File: src/rtl/ft600_pkg.sv
// Shared definitions for the FT600 245-mode bus scheduler.
//   ft_state_e     : 3-bit scheduler state encoding
//   DefMaxBurst    : default words per grant before forced re-arbitration
//   DefTurnaround  : default idle cycles after each grant
//   DefCntW        : default burst counter width
package ft600_pkg;

  typedef enum logic [2:0] {
    StIdle   = 3'd0,
    StRdOe   = 3'd1,
    StRdData = 3'd2,
    StWrData = 3'd3,
    StTurn   = 3'd4
  } ft_state_e;

  localparam int unsigned DefMaxBurst   = 256;
  localparam int unsigned DefTurnaround = 1;
  localparam int unsigned DefCntW       = 9;

endpackage

File: src/rtl/ft600_bus_scheduler.sv
// FT600 245-mode half-duplex bus scheduler (ft_clk domain).
// Arbitrates between FT600->RX FIFO reads and TX FIFO->FT600 writes with
// round-robin fairness, a per-grant burst limit and a post-grant idle gap.
//   ft_clk, rst          : clock, synchronous active-high reset
//   ft_rxf_n, ft_txe_n   : FT600 status (active low)
//   rx_fifo_full         : RX FIFO cannot accept a word
//   tx_fifo_empty        : TX FIFO has no show-ahead head word
//   ft_oe_n/rd_n/wr_n    : FT600 strobes (active low)
//   drive_en             : pads drive TX FIFO head onto the bus
//   rx_push, tx_pop      : one FIFO op per word actually transferred
//   grant_rx, busy       : last grant direction, scheduler not idle
//   burst_cnt            : words moved in the current grant
module ft600_bus_scheduler
  import ft600_pkg::*;
#(
  parameter int unsigned MAX_BURST  = DefMaxBurst,
  parameter int unsigned TURNAROUND = DefTurnaround,
  parameter int unsigned CNT_W      = DefCntW
) (
  input  logic             ft_clk,
  input  logic             rst,
  input  logic             ft_rxf_n,
  input  logic             ft_txe_n,
  input  logic             rx_fifo_full,
  input  logic             tx_fifo_empty,
  output logic             ft_oe_n,
  output logic             ft_rd_n,
  output logic             ft_wr_n,
  output logic             drive_en,
  output logic             rx_push,
  output logic             tx_pop,
  output logic             grant_rx,
  output logic             busy,
  output logic [CNT_W-1:0] burst_cnt
);

  localparam logic [CNT_W-1:0] MaxCnt  = CNT_W'(MAX_BURST);
  localparam logic [CNT_W-1:0] LastCnt = CNT_W'(MAX_BURST - 1);
  // TURN always lasts at least one cycle, even with TURNAROUND = 0.
  localparam logic [2:0] TurnLast = (TURNAROUND == 0) ? 3'd0 : 3'(TURNAROUND - 1);

  ft_state_e        state_q, state_d;
  logic [CNT_W-1:0] burst_cnt_q, burst_cnt_d;
  logic [2:0]       turn_cnt_q, turn_cnt_d;
  logic             grant_rx_q, grant_rx_d;
  logic             rx_req, tx_req, below_max;

  assign rx_req    = ~ft_rxf_n & ~rx_fifo_full;
  assign tx_req    = ~ft_txe_n & ~tx_fifo_empty;
  assign below_max = burst_cnt_q < MaxCnt;

  always_ff @(posedge ft_clk) begin
    if (rst) begin
      state_q     <= StIdle;
      burst_cnt_q <= '0;
      turn_cnt_q  <= '0;
      grant_rx_q  <= 1'b0;
    end else begin
      state_q     <= state_d;
      burst_cnt_q <= burst_cnt_d;
      turn_cnt_q  <= turn_cnt_d;
      grant_rx_q  <= grant_rx_d;
    end
  end

  // Strobes are combinational so backpressure and reset take effect in the same cycle.
  always_comb begin
    ft_oe_n  = 1'b1;
    ft_rd_n  = 1'b1;
    ft_wr_n  = 1'b1;
    drive_en = 1'b0;
    if (!rst) begin
      ft_oe_n  = !(state_q == StRdOe || state_q == StRdData);
      ft_rd_n  = !(state_q == StRdData && !rx_fifo_full && below_max);
      ft_wr_n  = !(state_q == StWrData && !tx_fifo_empty && below_max);
      drive_en = (state_q == StWrData);
    end
    rx_push = ~ft_rd_n & ~ft_rxf_n;
    tx_pop  = ~ft_wr_n & ~ft_txe_n;
  end

  always_comb begin
    state_d     = state_q;
    burst_cnt_d = burst_cnt_q;
    turn_cnt_d  = turn_cnt_q;
    grant_rx_d  = grant_rx_q;
    unique case (state_q)
      StIdle: begin
        // On contention serve the direction that did not hold the last grant.
        if (rx_req && (!tx_req || !grant_rx_q)) begin
          state_d     = StRdOe;
          grant_rx_d  = 1'b1;
          burst_cnt_d = '0;
        end else if (tx_req) begin
          state_d     = StWrData;
          grant_rx_d  = 1'b0;
          burst_cnt_d = '0;
        end
      end
      StRdOe: state_d = StRdData;
      StRdData: begin
        if (rx_push) burst_cnt_d = burst_cnt_q + 1'b1;
        if (ft_rxf_n || rx_fifo_full || (rx_push && burst_cnt_q == LastCnt)) begin
          state_d    = StTurn;
          turn_cnt_d = '0;
        end
      end
      StWrData: begin
        if (tx_pop) burst_cnt_d = burst_cnt_q + 1'b1;
        if (ft_txe_n || tx_fifo_empty || (tx_pop && burst_cnt_q == LastCnt)) begin
          state_d    = StTurn;
          turn_cnt_d = '0;
        end
      end
      StTurn: begin
        if (turn_cnt_q == TurnLast) state_d = StIdle;
        else turn_cnt_d = turn_cnt_q + 3'd1;
      end
      default: state_d = StIdle;
    endcase
  end

  assign grant_rx  = grant_rx_q;
  assign busy      = (state_q != StIdle);
  assign burst_cnt = burst_cnt_q;

endmodule

File: config.mk
export PLATFORM = ihp-sg13g2
export DESIGN_NAME = ft600_bus_scheduler
export DESIGN_NICKNAME = d
export VERILOG_FILES = /design/src/rtl/ft600_pkg.sv /design/src/rtl/ft600_bus_scheduler.sv
export SDC_FILE = /design/constraint.sdc
export NUM_CORES = 1
export LEC_CHECK = 0
export BUFFER_PORTS_ARGS = -buffer_cell sg13g2_buf_2
export CAP_MARGIN = 40
export CELL_PAD_IN_SITES_DETAIL_PLACEMENT = 1
export CELL_PAD_IN_SITES_GLOBAL_PLACEMENT = 1
export CORE_MARGIN = 24
export CORE_UTILIZATION = 47
export DETAILED_ROUTE_END_ITERATION = 16
export PLACE_DENSITY = 0.87
export RECOVER_POWER = 25
export SLEW_MARGIN = 5
export SYNTH_ARGS = -nofsm -noshare
export SYNTH_HDL_FRONTEND = slang
export SYNTH_SLANG_ARGS = --single-unit
export TNS_END_PERCENT = 30
File: constraint.sdc
create_clock -name ft_clk -period 3.4 [get_ports ft_clk]
set_input_delay 0.68 -clock ft_clk [delete_from_list [all_inputs] [get_ports ft_clk]]
set_output_delay 0.68 -clock ft_clk [all_outputs]
set_load 0.02 [all_outputs]
## After elaboration in Yosys (flattened, before gate mapping)

Index checks and enable logic that the tools add are counted.

- Add/sub/neg operators: 2
- Order comparisons: 1
- Eq/ne operators: 12
- Muxes and demuxes: 21
- Bitwise gates (word level): 10
- Reduce and logical (&&, ||, !) cells: 30

Operator list:

| kind | count |
|---|---|
| $mux W9 | 4 |
| $pmux W9 S3 | 1 |
| $mux W3 | 8 |
| $pmux W3 S5 | 1 |
| $reduce_and A4 Y1 | 3 |
| $add A9 B1 Y9 const B | 1 |
| $eq A9 B8 Y1 const B | 1 |
| $lt A9 B9 Y1 const B | 1 |
| $pmux W3 S3 | 1 |
| $reduce_bool A3 Y1 | 3 |
| $ne A2 B2 Y1 const B | 4 |
| $logic_and A1 B1 Y1 | 7 |
| $logic_not A1 Y1 | 7 |
| $eq A3 B2 Y1 const B | 2 |
| $logic_not A3 Y1 | 2 |
| $logic_or A1 B1 Y1 | 6 |
| $mux W1 | 6 |
| $not A1 Y1 | 6 |
| $and A1 B1 Y1 | 4 |
| $ne A2 B1 Y1 const B | 2 |
| $add A3 B1 Y3 const B | 1 |
| $eq A3 B1 Y1 const B | 1 |
| $eq A3 B3 Y1 const B | 1 |
| $ne A3 B3 Y1 const B | 1 |
| other kinds (2) | 2 |

- Register bits: 16
- Output and inout bits: 17
- Word-level logic and storage cells: 80

## Longest topological paths before layout

Gate-level depths: netlist (run 1).

- Depth in word-level cells: 11
- Mapped depth: 6

## Worst setup path before layout (run 1)

No wires, ideal clock.

- Path kind: in2out
- Start point: in rst
- End point: out rx_push
- Arrival time: 1.305 ns
- Data required time: 2.720 ns
- Slack: 1.415 ns
- Stages: 4
- Cells stage by stage: buf_8 or2_1 or4_1 nor2_1

- Word-level cells in the longest chain between the ends: 3

Ends and longest elaborated chain:

| what | line | source |
|---|---|---|
| from (decl) | ft600_bus_scheduler.sv:21 | `input logic rst,` |
| $mux W1 | ft600_bus_scheduler.sv:72 | `if (!rst) begin` |
| via ft_rd_n | ft600_bus_scheduler.sv:27 | `output logic ft_rd_n,` |
| $not A1 Y1 | ft600_bus_scheduler.sv:78 | `rx_push = ~ft_rd_n & ~ft_rxf_n;` |
| $and A1 B1 Y1 | ft600_bus_scheduler.sv:78 |  |
| to (decl) | ft600_bus_scheduler.sv:30 | `output logic rx_push,` |

The timed path passes the listed nets, and every way through them passes these cells.

## Worst setup path in the final report (run 1)

- Start point: in rst
- End point: out rx_push

- Word-level cells in the longest chain between the ends: 3

Ends and longest elaborated chain:

| what | line |
|---|---|
| $mux W1 | ft600_bus_scheduler.sv:72 |
| $not A1 Y1 | ft600_bus_scheduler.sv:78 |
| $and A1 B1 Y1 | ft600_bus_scheduler.sv:78 |

No other way between the ends.

==> results.json, run 1 <==
{
  "status": "complete, no violations",
  "synth_flop_cell": "dfrbpq_1",
  "p_switching_w": 0.0000884,
  "crit_fanout": 8,
  "grtUsagemetal3_pct": 7.88,
  "p_int_w": 0.000315,
  "max_freq_ghz": 0.502,
  "cts.sinks": 16,
  "ir_drop_mv": 1.54,
  "grt_overflow": 0,
  "ctsResizeCount": 0,
  "areaGrowthSynthToFinish_pct": 15.5,
  "num-fill-cells": 296,
  "comb_power_share_pct": 16.4,
  "taps": 0,
  "critPathLaunchType": "primary input",
  "hold_class": "reg -> reg",
  "grt_use_metal4_pct": 0.336,
  "worstPathArrival_ns": 1.31,
  "cts_buffers": 5,
  "clk_latency_ns": 0.19,
  "syn_area_per_cell_um2": 14.6,
  "wl_metal3_mm": 1.97,
  "critical_path_buf_inv_count": 2,
  "netlist_top_cells_area": "dfrbpq_1 (39%), nor3_1 (7.6%), mux2_1 (6.3%), o21ai_1 (5.4%), and2_1 (3.6%)",
  "synthCells": 139,
  "vias": 1083,
  "grt_busiest_layer": "Metal2",
  "yosysTopAreaCell": "dfrbpq_1",
  "period_needed_ns": 1.99,
  "power.density_mw_per_mm2": 172,
  "power_leakage_nw": 87.1,
  "drc": 0,
  "drt_iter0_drc": 80,
  "cp_data_required_time_ns": 2.72,
  "fp.dieH_um": 114,
  "grt.total_usage_pct": 5.00,
  "slew_headroom_pct": 91.1,
  "use_metal2_pct": 12.4,
  "wl_metal2_mm": 2.32,
  "p_sw_share_pct": 21.9,
  "rsz0062_at_grt": "false",
  "syn-cell-area_mm2": 0.00203,
  "tns_ns": 0,
  "drv_fanout": 0,
  "ys_types": 32,
  "slowest_stage": "or4_1",
  "hpwl_mm": 3.57,
  "dp_cells": 178,
  "cp_slowest_stage_delay_ns": 0.22,
  "stdcell_count": 183,
  "clock_path_buffers": 2,
  "clock-root-buffer": "buf_2",
  "start_util_pct": 51.4,
  "tightest_slew_ns": 0.222,
  "period_share_pct": 58.6,
  "core_area_mm2": 0.00395,
  "fp.dieW_um": 114,
  "path_cells": "buf_2, or2_1, or4_1, nor2_1, buf_2",
  "finalHoldViolCount": 0,
  "critPathKind": "in -> out",
  "slew_viol_final": 0,
  "pwr-share-clk_pct": 17.4,
  "critPathTopFamily": "simple AND/OR/NAND/NOR gates",
  "cpMostUsedCell": "buf_2",
  "drv_cap": 0,
  "die_area_mm2": 0.0129,
  "first_global_vias": 1196,
  "ant_nets": 0,
  "io_pins": 23,
  "drt-total-wl_mm": 4.39,
  "yosys_warnings": 1,
  "yosysSeqAreaShare_pct": 38.6,
  "fin_skew_ns": 0.0118,
  "dr.pass1.iters": 4,
  "wl_per_cell_um": 24.0,
  "synth_top_area_share_pct": 38.6,
  "rows": 16,
  "fin_total_pwr_w": 0.000404,
  "grt_pass1_wl_mm": 7.14,
  "final_nets": 191,
  "cts_hold_buffers": 0,
  "placement.io_buffers": 22,
  "cts_tree": "built",
  "ys_seq_elements": 16,
  "antenna_found_initial": 0,
  "route.metal4.wl_um": 99,
  "place_area_mm2": 0.00232,
  "seqPwrFrac_pct": 66.2,
  "end_kind": "output pin",
  "final_layout_size_suffix_gt1_share_pct": 12.0,
  "diodes": 0,
  "cts-htree-levels": 2,
  "path_clk_slew_ns": 0.04,
  "final_area_mm2": 0.00235,
  "avgViaCountPerCell": 5.92,
  "setup_viol": 0,
  "grt_max_degree": 9,
  "place.gp.congestion": 0.504,
  "postCtsSetupBuffers": 0
}
-- stage by stage --
step	util, %	setup WS, ns	hold WS (ns)
3_3_place_gp	58.7	1.44	0.317
2_1_floorplan	-	1.42	0.333
3_5_place_dp	58.7	1.41	0.344
5_1_grt	59.4	1.35	0.369
6_report	59.4	1.41	0.349
4_1_cts	59.9	1.40	0.357
-- worst reg2reg max path, stage delays in order, from the launching register on --
cell and delay [ns]:
dfrbpq_1 0.19, buf_1 0.16, or3_1 0.20, a21oi_1 0.20
buf_1 0.20, buf_1 0.19, nor3_1 0.08, mux2_1 0.12
-- final timing paths --
path	from	end	slack [ns]	cells past startpoint
worst min register to register	grant_rx	grant_rx	0.35	2
worst max register to register	state_q[2]	burst_cnt[1]	1.94	7
worst min-delay path	grant_rx	grant_rx	0.35	2
worst max-delay path	rst	rx_push	1.41	5
-- area by class of cell --
type | instances | area [um2] | share of cell area, %
repair buffers | 32 | 259 | 11.1
inverters | 10 | 54.4 | 2.32
flip-flops and latches | 16 | 784 | 33.4
multi-input cells | 104 | 1090 | 46.3
tie cells | 16 | 116 | 4.95
clock buffers | 5 | 45.4 | 1.93
-- synth_stat cells, types with 5 or more instances --
cell type,instances
nor3_1,17
mux2_1,7
or3_1,5
or2_1,6
a21oi_1,6
o21ai_1,12
nand2_1,6
buf_1,5
nor2_1,9
inv_1,10
dfrbpq_1,16
and2_1,8
-- power groups by stage --
stage / clock, W / sequential (W) / combinational, W
6_report: 0.0000702 / 0.000268 / 0.0000661
2_1_floorplan: 0 / 0.000270 / 0.0000482
5_1_grt: 0.0000825 / 0.000268 / 0.0000740
4_1_cts: 0.0000730 / 0.000267 / 0.0000671
3_5_place_dp: 0 / 0.000271 / 0.0000667
3_3_place_gp: 0 / 0.000271 / 0.0000642
-- registers in the layout (all words and copies together), names as in the netlist --
register	flops
turn_cnt_q	3
state_q	3
grant_rx	1
burst_cnt	9
-- kinds of logic after synthesis --
logic type / share of synthesized area (%)
flip-flops: 38.6
multiplexers: 6.26
buffers and inverters: 7.24
other: 0.357
AND/OR/NAND/NOR: 34.0
XOR/XNOR: 2.14
AO/OA/AOI/OAI: 11.3
-- metal layers --
metal	part of all wire (%)	vias to the layer above
Metal5	0	-
Metal4	2.3	0
Metal3	45	17
Metal2	53	499
Metal1	-	567
-- cells in the final DEF (no fill, tap or decap), types with 3 or more instances in the layout --
| cell type | instances |
|---|---|
| inv_1 | 10 |
| or2_1 | 6 |
| nand2b_1 | 3 |
| nor3_1 | 17 |
| nand2_1 | 6 |
| nand4_1 | 3 |
| nor2_1 | 9 |
| dfrbpq_1 | 16 |
| a21oi_1 | 7 |
| buf_2 | 20 |
| tiehi | 16 |
| or3_1 | 5 |
| o21ai_1 | 12 |
| and3_1 | 3 |
| buf_1 | 17 |
| mux2_1 | 7 |
| and2_1 | 8 |
Power figures use the tool's default switching activity.
==> run 2, diff against run 1 <==
--- a/config.mk
+++ b/config.mk
@@ -10,9 +10,9 @@
 export CELL_PAD_IN_SITES_DETAIL_PLACEMENT = 1
 export CELL_PAD_IN_SITES_GLOBAL_PLACEMENT = 1
 export CORE_MARGIN = 24
-export CORE_UTILIZATION = 47
+export CORE_UTILIZATION = 43
 export DETAILED_ROUTE_END_ITERATION = 16
-export PLACE_DENSITY = 0.87
+export PLACE_DENSITY = 0.8
 export RECOVER_POWER = 25
 export SLEW_MARGIN = 5
 export SYNTH_ARGS = -nofsm -noshare
==> constraint.sdc (replaced) <==
create_clock -name ft_clk -period 1.9 [get_ports ft_clk]
set_input_delay 0.38 -clock ft_clk [delete_from_list [all_inputs] [get_ports ft_clk]]
set_output_delay 0.38 -clock ft_clk [all_outputs]
set_load 0.02 [all_outputs]
==> results.json, run 2 (synthesized netlist as in run 1, its figures left out) <==
{
  "status": "complete, no violations",
  "finalHoldViolCount": 0,
  "cp_data_required_time_ns": 1.52,
  "ctsResizeCount": 0,
  "dr.pass1.iters": 4,
  "final_nets": 191,
  "critPathLaunchType": "register",
  "fp.dieH_um": 117,
  "vias": 1075,
  "drt-total-wl_mm": 4.28,
  "slew_headroom_pct": 91.2,
  "rows": 17,
  "num-fill-cells": 340,
  "fp.dieW_um": 117,
  "cts-htree-levels": 2,
  "largest_reg_flops": 9,
  "r2r_end": "burst_cnt[1]",
  "period_share_pct": 78.3,
  "period_needed_ns": 1.49,
  "placement.io_buffers": 22,
  "fin_total_pwr_w": 0.000727,
  "rsz0062_at_grt": "false",
  "max_freq_ghz": 0.672,
  "critPathKind": "reg -> out",
  "cp_num_cells": 4,
  "critPathTopFamily": "simple AND/OR/NAND/NOR gates",
  "final_common_cell": "buf_2",
  "io_pins": 23,
  "final_core_util_pct": 53.3,
  "path_cells": "buf_1, nand2b_2, nor4_2, buf_2",
  "cts_tree": "built",
  "grt_max_degree": 9,
  "first_global_vias": 1113,
  "grt.total_usage_pct": 4.60,
  "hold_depth": 2,
  "critical_path_buf_inv_count": 2,
  "slowest_stage": "nor4_2",
  "wl_per_cell_um": 23.4,
  "taps": 0,
  "crit_fanout": 8,
  "postCtsSetupBuffers": 0,
  "hpwl_mm": 3.45,
  "clk_latency_ns": 0.19,
  "cp_slowest_stage_delay_ns": 0.23,
  "hold_class": "reg -> reg",
  "final_layout_size_suffix_gt1_share_pct": 12.0,
  "clock_path_buffers": 2,
  "drt_iter0_drc": 64,
  "core_area_mm2": 0.00441,
  "cts.sinks": 16,
  "drc": 0,
  "reg2reg_depth": 6,
  "place.gp.congestion": 0.478,
  "slew_viol_final": 0,
  "fin_skew_ns": 0.00653,
  "ant_nets": 0,
  "grt_overflow": 0,
  "end_kind": "output pin",
  "cts_buffers": 5,
  "hp-start": "grant_rx",
  "die_area_mm2": 0.0136,
  "drv_cap": 0,
  "power.density_mw_per_mm2": 310,
  "worstReg2RegStart": "state_q[2]",
  "worstPathArrival_ns": 1.11,
  "start_util_pct": 46.0,
  "antenna_found_initial": 0,
  "diodes": 0,
  "avgViaCountPerCell": 5.87,
  "tns_ns": 0,
  "whs_endpoint": "grant_rx",
  "grt_pass1_wl_mm": 7.13,
  "r2r_setup_slack_ns": 0.52,
  "ir_drop_mv": 3.52,
  "cts_hold_buffers": 0,
  "power_leakage_nw": 114,
  "setup_viol": 0,
  "tightest_slew_ns": 0.222,
  "areaGrowthSynthToFinish_pct": 15.7,
  "mostFrequentLayoutCells": "buf_2 (19), buf_1 (18), nor3_1 (17)",
  "path_clk_slew_ns": 0.05,
  "clock-root-buffer": "buf_2",
  "drv_fanout": 0
}
## run 2: cell count changes in the layout (fill, tap and decap cells not counted)
| cell | before | now |
|---|---|---|
| a21oi_2 | 0 | 1 |
| a21oi_1 | 7 | 6 |
| buf_1 | 17 | 18 |
| buf_2 | 20 | 19 |
## run 2: worst max-delay path by stage
stage / start / to / slack (ns)
after CTS: state_q[2] / tx_pop / 0.41
after global routing: state_q[2] / tx_pop / 0.29
after floorplan: rst / burst_cnt[1] / 0.48
final: state_q[2] / tx_pop / 0.41
after detailed placement: rst / burst_cnt[1] / 0.44
after global placement: rst / burst_cnt[1] / 0.47
## run 2: area by class of cell
type	instances	area, um2	area share [%]
Timing Repair Buffer	32	258	11.0
Tie cell	16	116	4.94
Multi-Input combinational cell	104	1090	46.5
Clock buffer	5	45.4	1.93
Inverter	10	54.4	2.32
Sequential cell	16	784	33.4
## run 2: power by group
part / switching [W] / internal, W / total (W)
combinational: 0.0000743 / 0.0000437 / 0.000118
clock: 0.0000790 / 0.0000521 / 0.000131
sequential: 0.00000974 / 0.000468 / 0.000478
## run 2: per-layer routing
metal   wire [um]  GRT usage [%]  share of wire, %
Metal2       2530           12.4                59
Metal3       1730           6.68                40
Metal4         24              0              0.56
Metal5          0              0                 0
## run 2: through the flow
step	hold WS, ns	cell area (um2)	worst slack [ns]	std cells
floorplan	0.333	2140	0.483	154
global placement	0.306	2320	0.469	178
detailed placement	0.340	2320	0.435	178
CTS	0.353	2360	0.408	183
global route	0.383	2350	0.289	183
finish	0.345	2350	0.413	183
## run 2: worst register-to-register path, stage delays in order (launching register included)
cell      delay (ns)
dfrbpq_1        0.20
buf_1           0.15
nand2b_2        0.18
nor4_2          0.23
buf_1           0.23
o21ai_1         0.13
mux2_1          0.15
==> run 3, diff against run 2 <==
==> constraint.sdc (replaced) <==
create_clock -name ft_clk -period 1.5 [get_ports ft_clk]
set_input_delay 0.3 -clock ft_clk [delete_from_list [all_inputs] [get_ports ft_clk]]
set_output_delay 0.3 -clock ft_clk [all_outputs]
set_load 0.02 [all_outputs]
==> results.json, run 3 (synthesized netlist as in run 1, its figures left out) <==
{
  "io_pins": 23,
  "period_share_pct": 91.3,
  "vias": 1082,
  "fp.dieH_um": 117,
  "rows": 17,
  "power_leakage_nw": 115,
  "highest_layer": "Metal4",
  "fin_total_pwr_w": 0.000921,
  "hold_class": "reg -> reg",
  "path_clk_slew_ns": 0.05,
  "multi_input_area_mm2": 0.00109,
  "grt_overflow": 0,
  "critPathKind": "reg -> out",
  "dr.pass1.iters": 4,
  "areaGrowthSynthToFinish_pct": 16.9,
  "die_area_mm2": 0.0136,
  "slew_viol_final": 0,
  "cp_data_required_time_ns": 1.20,
  "max_freq_ghz": 0.730,
  "first_global_vias": 1133,
  "comb_power_share_pct": 16.5,
  "drv_cap": 0,
  "cp-endpoint": "drive_en",
  "grt_max_degree": 9,
  "cts_buffers": 5,
  "power.density_mw_per_mm2": 388,
  "period_needed_ns": 1.37,
  "p_sw_share_pct": 22.2,
  "avgViaCountPerCell": 5.82,
  "p_int_w": 0.000717,
  "route.metal4.wl_um": 98,
  "slowest_stage": "dfrbpq_1",
  "worstReg2RegStart": "state_q[1]",
  "setup_viol": 0,
  "crit_fanout": 8,
  "r2r_setup_slack_ns": 0.22,
  "path_cells": "buf_1, nor2b_1, nand3b_1, inv_1, buf_2",
  "taps": 0,
  "pre_cts_ws_ns": 0.139,
  "critPathLaunchType": "register",
  "stdcell_count": 186,
  "tns_ns": 0,
  "cts-htree-levels": 2,
  "fin_skew_ns": 0.00729,
  "rsz0062_at_grt": "false",
  "final_layout_size_suffix_gt1_share_pct": 12.4,
  "dp_cells": 181,
  "antenna_found_initial": 0,
  "grt_pass1_wl_mm": 7.22,
  "wl_per_cell_um": 23.9,
  "start_util_pct": 46.0,
  "seqPwrFrac_pct": 66.0,
  "seq_area_um2": 784,
  "clk_latency_ns": 0.19,
  "num-fill-cells": 338,
  "p_switching_w": 0.000204,
  "grt.total_usage_pct": 4.70,
  "drv_fanout": 0,
  "ir_drop_mv": 1.83,
  "wl_metal2_mm": 2.58,
  "drt-total-wl_mm": 4.44,
  "ant_nets": 0,
  "end_kind": "output pin",
  "final_nets": 194,
  "drc": 0,
  "mostFrequentLayoutCells": "buf_2 (20), buf_1 (20), nor3_1 (17)",
  "slew_headroom_pct": 91.8,
  "clock_path_buffers": 2,
  "r2r_end": "burst_cnt[1]",
  "postCtsSetupBuffers": 0,
  "fp.dieW_um": 117,
  "hpwl_mm": 3.57,
  "cts_tree": "built",
  "drt_iter0_drc": 62,
  "wl_metal3_mm": 1.77,
  "core_area_mm2": 0.00441,
  "finalHoldViolCount": 0,
  "fin_ws_ns": 0.130,
  "startpoint": "state_q[1]",
  "cts_hold_buffers": 0,
  "pwr-share-clk_pct": 17.5,
  "tightest_slew_ns": 0.207,
  "place.gp.congestion": 0.484,
  "diodes": 0,
  "ctsResizeCount": 0,
  "cts.sinks": 16,
  "largest_reg_flops": 9,
  "placement.io_buffers": 22,
  "worstPathArrival_ns": 1.07,
  "reg2reg_depth": 6,
  "clock-root-buffer": "buf_2",
  "status": "complete, no violations",
  "cp_slowest_stage_delay_ns": 0.28
}
-- run 3: cell types whose count changed in the layout (fill, tap and decap cells not counted) --
cell | previous run | this run
buf_2 | 19 | 20
buf_1 | 18 | 20
-- run 3: per-stage QoR --
stage | cell area, um2 | utilization [%] | hold WS (ns)
4_1_cts | 2390 | 54.1 | 0.340
2_1_floorplan | 2140 | - | 0.333
3_3_place_gp | 2340 | 53.1 | 0.305
3_5_place_dp | 2340 | 53.1 | 0.323
5_1_grt | 2370 | 53.8 | 0.359
6_report | 2370 | 53.8 | 0.337
-- run 3: how the worst min path moves through the flow --
stage | start | end | slack (ns) | cells after the start
detailed placement | grant_rx | grant_rx | 0.32 | 2
floorplan | turn_cnt_q[0] | turn_cnt_q[0] | 0.33 | 2
global placement | grant_rx | grant_rx | 0.31 | 2
global route | grant_rx | grant_rx | 0.36 | 2
finish | grant_rx | grant_rx | 0.34 | 2
CTS | grant_rx | grant_rx | 0.34 | 2
-- run 3: power by group through the flow --
| stage | combinational (W) | clock, W | sequential, W |
|---|---|---|---|
| after floorplan | 0.000109 | 0 | 0.000612 |
| after global placement | 0.000147 | 0 | 0.000616 |
| after detailed placement | 0.000153 | 0 | 0.000616 |
| after CTS | 0.000153 | 0.000170 | 0.000607 |
| after global routing | 0.000169 | 0.000194 | 0.000607 |
| final | 0.000152 | 0.000161 | 0.000608 |
-- run 3: final cells by class --
class | count | area share (%)
Inverter | 10 | 2.29
Clock buffer | 5 | 1.91
Timing Repair Buffer | 35 | 11.9
Sequential cell | 16 | 33.0
Tie cell | 16 | 4.89
Multi-Input combinational cell | 104 | 46.0
-- run 3: worst max-delay path: cells and delay by family, from the launching register on --
kind | cells | cell delay [ns]
simple gates | 2 | 0.31
buf+inv | 3 | 0.29
flops | 1 | 0.28
-- run 3: routing by layer --
layer   vias to the layer above  global-route usage (%)
Metal5                        -                       0
Metal3                       19                    6.60
Metal2                      489                    12.9
Metal1                      574                       -
Metal4                        0                  0.0680
